[src/rtl/uart_seq_pkg.sv]
// Shared state and mode encodings for the UART message sequencer.
package uart_seq_pkg;

    typedef enum logic [2:0] {
        ST_IDLE,
        ST_SEND,
        ST_WAIT_HI,
        ST_WAIT_LO,
        ST_GAP
    } state_t;

    localparam logic [1:0] MODE_IDLE     = 2'd0;
    localparam logic [1:0] MODE_PERIODIC = 2'd1;
    localparam logic [1:0] MODE_ONESHOT  = 2'd2;
    localparam logic [1:0] MODE_ECHO     = 2'd3;

endpackage

[src/rtl/sync_fifo.sv]
// Small synchronous FIFO, head visible combinationally; push while full is
// ignored unless a pop frees the slot in the same cycle.
module sync_fifo #(
    parameter int W  = 8,
    parameter int AW = 2
) (
    input  logic         clk,
    input  logic         reset,
    input  logic         push,
    input  logic [W-1:0] push_dat,
    input  logic         pop,
    output logic         full,
    output logic         empty,
    output logic [W-1:0] head
);

    logic [W-1:0] mem_q [2**AW];
    logic [AW:0]  wr_ptr_q, wr_ptr_d;
    logic [AW:0]  rd_ptr_q, rd_ptr_d;
    logic         do_push, do_pop;

    // Extra pointer MSB distinguishes full from empty when the indices match.
    assign empty   = (wr_ptr_q == rd_ptr_q);
    assign full    = (wr_ptr_q[AW] != rd_ptr_q[AW]) &&
                     (wr_ptr_q[AW-1:0] == rd_ptr_q[AW-1:0]);
    assign head    = mem_q[rd_ptr_q[AW-1:0]];
    assign do_pop  = pop && !empty;
    assign do_push = push && (!full || do_pop);

    always_comb begin
        wr_ptr_d = do_push ? wr_ptr_q + 1'b1 : wr_ptr_q;
        rd_ptr_d = do_pop  ? rd_ptr_q + 1'b1 : rd_ptr_q;
    end

    always_ff @(posedge clk or posedge reset) begin
        if (reset) begin
            wr_ptr_q <= '0;
            rd_ptr_q <= '0;
        end else begin
            wr_ptr_q <= wr_ptr_d;
            rd_ptr_q <= rd_ptr_d;
        end
    end

    always_ff @(posedge clk) begin
        if (do_push) mem_q[wr_ptr_q[AW-1:0]] <= push_dat;
    end

endmodule

[src/rtl/uart_msg_seq.sv]
// Drives a uart core from a writable message buffer (periodic / one-shot) or echoes received bytes.
// Bytes go back-to-back, paced only by is_transmitting; a full echo FIFO drops bytes and sets a sticky flag.
module uart_msg_seq
    import uart_seq_pkg::*;
#(
    parameter int AW    = 4,
    parameter int DELAY = 500000,
    parameter int CNT_W = 32,
    parameter int EAW   = 2
) (
    input  logic          clk,
    input  logic          reset,
    input  logic [1:0]    mode,
    input  logic          start,
    input  logic [AW:0]   msg_len,
    input  logic          wr_en,
    input  logic [AW-1:0] wr_addr,
    input  logic [7:0]    wr_data,
    output logic [7:0]    tx_byte,
    output logic          transmit,
    input  logic          is_transmitting,
    input  logic          received,
    input  logic [7:0]    rx_byte,
    output logic [7:0]    led,
    output logic          busy,
    output logic          msg_done,
    output logic          echo_overflow
);

    localparam int               MSG_DEPTH = 2**AW;
    localparam logic [AW:0]      DEPTH_L   = (AW+1)'(MSG_DEPTH);
    localparam logic [CNT_W-1:0] DELAY_L   = CNT_W'(DELAY);

    logic [7:0]       mem_q [MSG_DEPTH];
    state_t           state_q, state_d;
    logic [AW-1:0]    idx_q, idx_d;
    logic [AW:0]      len_q, len_d;
    logic [CNT_W-1:0] cnt_q, cnt_d;
    logic             src_echo_q, src_echo_d;
    logic [7:0]       tx_byte_q, tx_byte_d;
    logic             transmit_q, transmit_d;
    logic [7:0]       led_q, led_d;
    logic             busy_q, busy_d;
    logic             msg_done_q, msg_done_d;
    logic             overflow_q, overflow_d;

    logic [AW:0] len_clamp;
    logic        echo_push, fifo_pop, fifo_full, fifo_empty;
    logic [7:0]  fifo_head;

    assign len_clamp = (msg_len > DEPTH_L) ? DEPTH_L : msg_len;
    assign echo_push = received && (mode == MODE_ECHO);
    assign fifo_pop  = (state_q == ST_SEND) && src_echo_q;

    sync_fifo #(.W(8), .AW(EAW)) u_echo_fifo (
        .clk      (clk),
        .reset    (reset),
        .push     (echo_push),
        .push_dat (rx_byte),
        .pop      (fifo_pop),
        .full     (fifo_full),
        .empty    (fifo_empty),
        .head     (fifo_head)
    );

    always_ff @(posedge clk) begin
        if (wr_en) mem_q[wr_addr] <= wr_data;
    end

    always_comb begin
        state_d    = state_q;
        idx_d      = idx_q;
        len_d      = len_q;
        cnt_d      = cnt_q;
        src_echo_d = src_echo_q;
        tx_byte_d  = tx_byte_q;
        transmit_d = 1'b0;
        msg_done_d = 1'b0;
        led_d      = received ? rx_byte : led_q;
        overflow_d = overflow_q | (echo_push && fifo_full && !fifo_pop);

        case (state_q)
            ST_IDLE: begin
                if (mode == MODE_PERIODIC) begin
                    state_d = ST_GAP;
                    cnt_d   = DELAY_L;
                end else if (mode == MODE_ONESHOT && start) begin
                    len_d      = len_clamp;
                    idx_d      = '0;
                    src_echo_d = 1'b0;
                    if (len_clamp == '0) msg_done_d = 1'b1;
                    else                 state_d    = ST_SEND;
                end else if (mode == MODE_ECHO && !fifo_empty) begin
                    src_echo_d = 1'b1;
                    state_d    = ST_SEND;
                end
            end
            ST_SEND: begin
                tx_byte_d  = src_echo_q ? fifo_head : mem_q[idx_q];
                transmit_d = 1'b1;
                state_d    = ST_WAIT_HI;
            end
            ST_WAIT_HI: begin
                if (is_transmitting) state_d = ST_WAIT_LO;
            end
            ST_WAIT_LO: begin
                if (!is_transmitting) begin
                    if (src_echo_q) begin
                        msg_done_d = 1'b1;
                        state_d    = ST_IDLE;
                    end else if ({1'b0, idx_q} == len_q - 1'b1) begin
                        msg_done_d = 1'b1;
                        if (mode == MODE_PERIODIC) begin
                            state_d = ST_GAP;
                            cnt_d   = DELAY_L;
                        end else begin
                            state_d = ST_IDLE;
                        end
                    end else begin
                        idx_d   = idx_q + 1'b1;
                        state_d = ST_SEND;
                    end
                end
            end
            ST_GAP: begin
                if (cnt_q != '0) begin
                    cnt_d = cnt_q - 1'b1;
                end else if (mode == MODE_PERIODIC) begin
                    len_d      = len_clamp;
                    idx_d      = '0;
                    src_echo_d = 1'b0;
                    // An empty periodic message just waits out another gap.
                    if (len_clamp == '0) cnt_d   = DELAY_L;
                    else                 state_d = ST_SEND;
                end else begin
                    state_d = ST_IDLE;
                end
            end
            default: state_d = ST_IDLE;
        endcase

        busy_d = (state_d != ST_IDLE);
    end

    always_ff @(posedge clk or posedge reset) begin
        if (reset) begin
            state_q    <= ST_IDLE;
            idx_q      <= '0;
            len_q      <= '0;
            cnt_q      <= DELAY_L;
            src_echo_q <= 1'b0;
            tx_byte_q  <= '0;
            transmit_q <= 1'b0;
            led_q      <= '0;
            busy_q     <= 1'b0;
            msg_done_q <= 1'b0;
            overflow_q <= 1'b0;
        end else begin
            state_q    <= state_d;
            idx_q      <= idx_d;
            len_q      <= len_d;
            cnt_q      <= cnt_d;
            src_echo_q <= src_echo_d;
            tx_byte_q  <= tx_byte_d;
            transmit_q <= transmit_d;
            led_q      <= led_d;
            busy_q     <= busy_d;
            msg_done_q <= msg_done_d;
            overflow_q <= overflow_d;
        end
    end

    assign tx_byte       = tx_byte_q;
    assign transmit      = transmit_q;
    assign led           = led_q;
    assign busy          = busy_q;
    assign msg_done      = msg_done_q;
    assign echo_overflow = overflow_q;

endmodule
[config.mk]
export PLATFORM = asap7
export DESIGN_NAME = uart_msg_seq
export DESIGN_NICKNAME = d
export VERILOG_FILES = /design/src/rtl/uart_seq_pkg.sv /design/src/rtl/sync_fifo.sv /design/src/rtl/uart_msg_seq.sv
export SDC_FILE = /design/constraint.sdc
export NUM_CORES = 1
export LEC_CHECK = 0
export ABC_AREA = 1
export BUFFER_PORTS_ARGS = -buffer_cell BUFx3_ASAP7_75t_R
export CORE_MARGIN = 1
export CORE_UTILIZATION = 40
export CORNER = BC
export CTS_CLUSTER_DIAMETER = 20
export CTS_CLUSTER_SIZE = 12
export DETAILED_ROUTE_END_ITERATION = 10
export SLEW_MARGIN = 20
export SYNTH_ARGS = -nofsm -noshare
export SYNTH_HDL_FRONTEND = slang
export SYNTH_SLANG_ARGS = --single-unit
[constraint.sdc]
# times in ps, capacitances in fF
create_clock -name clk -period 580 [get_ports clk]
set_input_delay 58 -clock clk [delete_from_list [all_inputs] [get_ports clk]]
set_output_delay 58 -clock clk [all_outputs]
set_load 2 [all_outputs]
==> metrics.cfg <==
[pwr]
power_uw=2548
clockPowerShare_pct=15.8
combPwrFrac_pct=42.9
p_int_uw=1567
leakagePower_uw=0.1011
switching_power_uw=981.3
switching_share_pct=38.51
ir_drop_mv=3.784
power_frac_seq_pct=41.3
powerDensity_mw_per_mm2=13480

[route]
wl_um=3613
m3_length_um=1841
drt-pass1-iter-count=4
vias=11430
drt_iter0_drc=246
wl_m4_um=198
ant_nets=0
wl_m2_um=1498
drt_drc_violations_left=0
post_drt_wl_per_cell_um=2.234
vias_per_cell=7.067

[clocking]
cts_tree=done
numCtsBuffers=23
root_buffer=BUFx4
cts_setup_buffers=0
clk_pin_slew_worst_paths_ps=14
clkLatencyLatePin_ps=74
cts.sinks=231
htreeDepth=1
clockBufferDepth=3

[floorplan]
row_count=77
fp.dieH_um=22.94
dieArea_um2=526.3
num_io_pins=53
core_area_um2=434.5
die_w_um=22.94
initial_core_util_pct=40.37

[critical_path]
crit_chain=XOR2x2 -> NOR2x1 -> NAND3x1 -> AND2x2 -> NAND2x1 -> XOR2x2
ff2ff_setup_slack_ps=255
criticalPathCategory=register to register
cp-startpoint=u_echo_fifo.rd_ptr_q[0]
r2r_end=u_echo_fifo.wr_ptr_q[2]
worst_setup_path_end_kind=register
critPathMaxFanout=38
worst_ep_arrival_time_ps=383
timing.rr.start=u_echo_fifo.rd_ptr_q[0]
rr_worst_depth=6
crit_path_start_kind=register
slowest_delay_ps=90
cp_data_required_time_ps=638
slowest_stage=DFFASRHQNx1
critPathMostFrequentCell=XOR2x2

[worst_hold_path]
holdCritPathClass=input pin to async pin

[grt]
overflow=0
grt_max_degree=72
grt_pass1_wl_um=5607
grt_pass1_vias=10280
track_usage_pct=8.210

[finish]
final_util_pct=43.49
num_antenna_cells=0
fill_cells=2210
area_growth_syn_to_layout_pct=7.730
layout-drive-gt1-share_pct=18.32
final_nets=1485
layout.cells.non_filler=1617

[sta]
fin_crit_ps=324.6
fin_tns_setup_ps=0
setup_violations=0
skew_ps=5.306
slew_violations=0
maxSlewHeadroom_pct=24.04
fmax_mhz=3081
hold_viol=0
worst_pin_slew_ps=243.1
hold_ws_ps=5.505
rsz0062_at_grt=no
post-route-period-util_pct=55.97

[synthesis]
ys_seq_area_share_pct=41.94
yosys_register_bits=231
syn-instance-count=1355
synth.most_common_cell=AO21x1
netlist-cell-type-count=36
synthTopCellsByArea=DFFHQNx1 27%, DFFASRHQNx1 15%, AO21x1 11%
synth_flop_cell=DFFHQNx1
async_flop_share_pct=30.74
yosys_warnings=1
synth_area_per_cell_um2=0.1295
yosysTopAreaCellShare_pct=26.60
synthesis.area_um2=175.4
synth_common_cells=215 x AO21x1, 171 x NAND2x1, 160 x DFFHQNx1, 157 x INVx1, 136 x NOR2x1
synth_top_area_cell=DFFHQNx1

[placed_design]
dp_cells=1565
port_buffers=52
dp_hpwl_um=2519
gp_congestion=0.5603

[run_status]
status=finished, final reports clean

[job]
drv_cap=0

==> registers in the layout, indices dropped and copies added (netlist names) <==
| register | count |
|---|---|
| mem_q | 128 |
| cnt_q | 32 |
| u_echo_fifo.mem_q | 32 |
| led | 8 |
| tx_byte | 8 |
| len_q | 5 |
| idx_q | 4 |
| state_q | 3 |
| u_echo_fifo.rd_ptr_q | 3 |
| u_echo_fifo.wr_ptr_q | 3 |
| busy | 1 |
| echo_overflow | 1 |
| msg_done | 1 |
| src_echo_q | 1 |
| transmit | 1 |
==> how the worst max path moves through the flow <==
stage | end | slack [ps] | cells after the start
floorplan | cnt_q[13] | 328 | 1
global placement | u_echo_fifo.wr_ptr_q[2] | 259 | 6
detailed placement | u_echo_fifo.wr_ptr_q[2] | 254 | 6
CTS | u_echo_fifo.wr_ptr_q[2] | 251 | 6
global route | u_echo_fifo.wr_ptr_q[2] | 241 | 6
finish | u_echo_fifo.wr_ptr_q[2] | 255 | 6
==> routing by layer <==
layer	vias up	GRT usage (%)	share of wire (%)
M1	4547	-	-
M2	6400	19.71	41
M3	421	17.40	51
M4	58	1.338	5.5
M5	2	1.252	2.0
M6	0	0	0
M7	-	0	0
==> per-stage QoR <==
| step | setup WS (ps) | area, um^2 |
|---|---|---|
| after CTS | 251.0 | 188.2 |
| after floorplan | 328.1 | 178.5 |
| final | 255.4 | 189.0 |
| after detailed placement | 254.1 | 182.3 |
| after global routing | 241.1 | 189.0 |
| after global placement | 259.3 | 182.3 |
==> area by class of cell <==
type,instances,area [um^2],share of cell area (%)
inverter,163,7.290,3.858
multi-input combinational,891,89.01,47.10
clock buffer,34,4.607,2.438
tap,154,4.491,2.376
timing repair buffer,71,6.474,3.426
tie,71,3.106,1.643
sequential,231,73.57,38.93
clock inverter,2,0.4228,0.2237
==> kinds of logic after synthesis <==
family | Yosys count | synth area share [%]
and+or+nand+nor | 378 | 20.05
AOI/OAI and AO/OA | 493 | 28.87
other | 1 | 0.02494
xor gates and xnor gates | 20 | 1.829
buffers and inverters | 232 | 7.290
DFF | 231 | 41.94
==> worst max-delay path: cells and delay by family, from the launching register on <==
family | cells | cell delay (ps)
XOR/XNOR | 2 | 79
flip-flops | 1 | 90
AND/OR/NAND/NOR | 4 | 133
==> layout by cell type, fill, tap and decap left out, types with 55 or more instances in the layout <==
cell,n
NOR2x1,136
NAND2x1,171
OA21x2,94
INVx1,156
OAI21x1,95
AOI21x1,56
DFFASRHQNx1,71
TIEHIx1,71
DFFHQNx1,160
BUFx3,55
AO21x1,215
==> power groups by stage <==
stage / clock, uW / sequential, uW / combinational (uW)
after floorplan: 0 / 1020 / 1010
after global placement: 0 / 1070 / 1090
after detailed placement: 0 / 1070 / 1090
after CTS: 409 / 1050 / 1100
after global routing: 428 / 1060 / 1150
final: 403 / 1050 / 1090
==> timing repair <==
item / in CTS / in global routing
resized for setup: 0 / 0
hold buffers: 12 / 2
endpoints found under the hold margin: 12 / 12
Power figures use the tool's default switching activity.
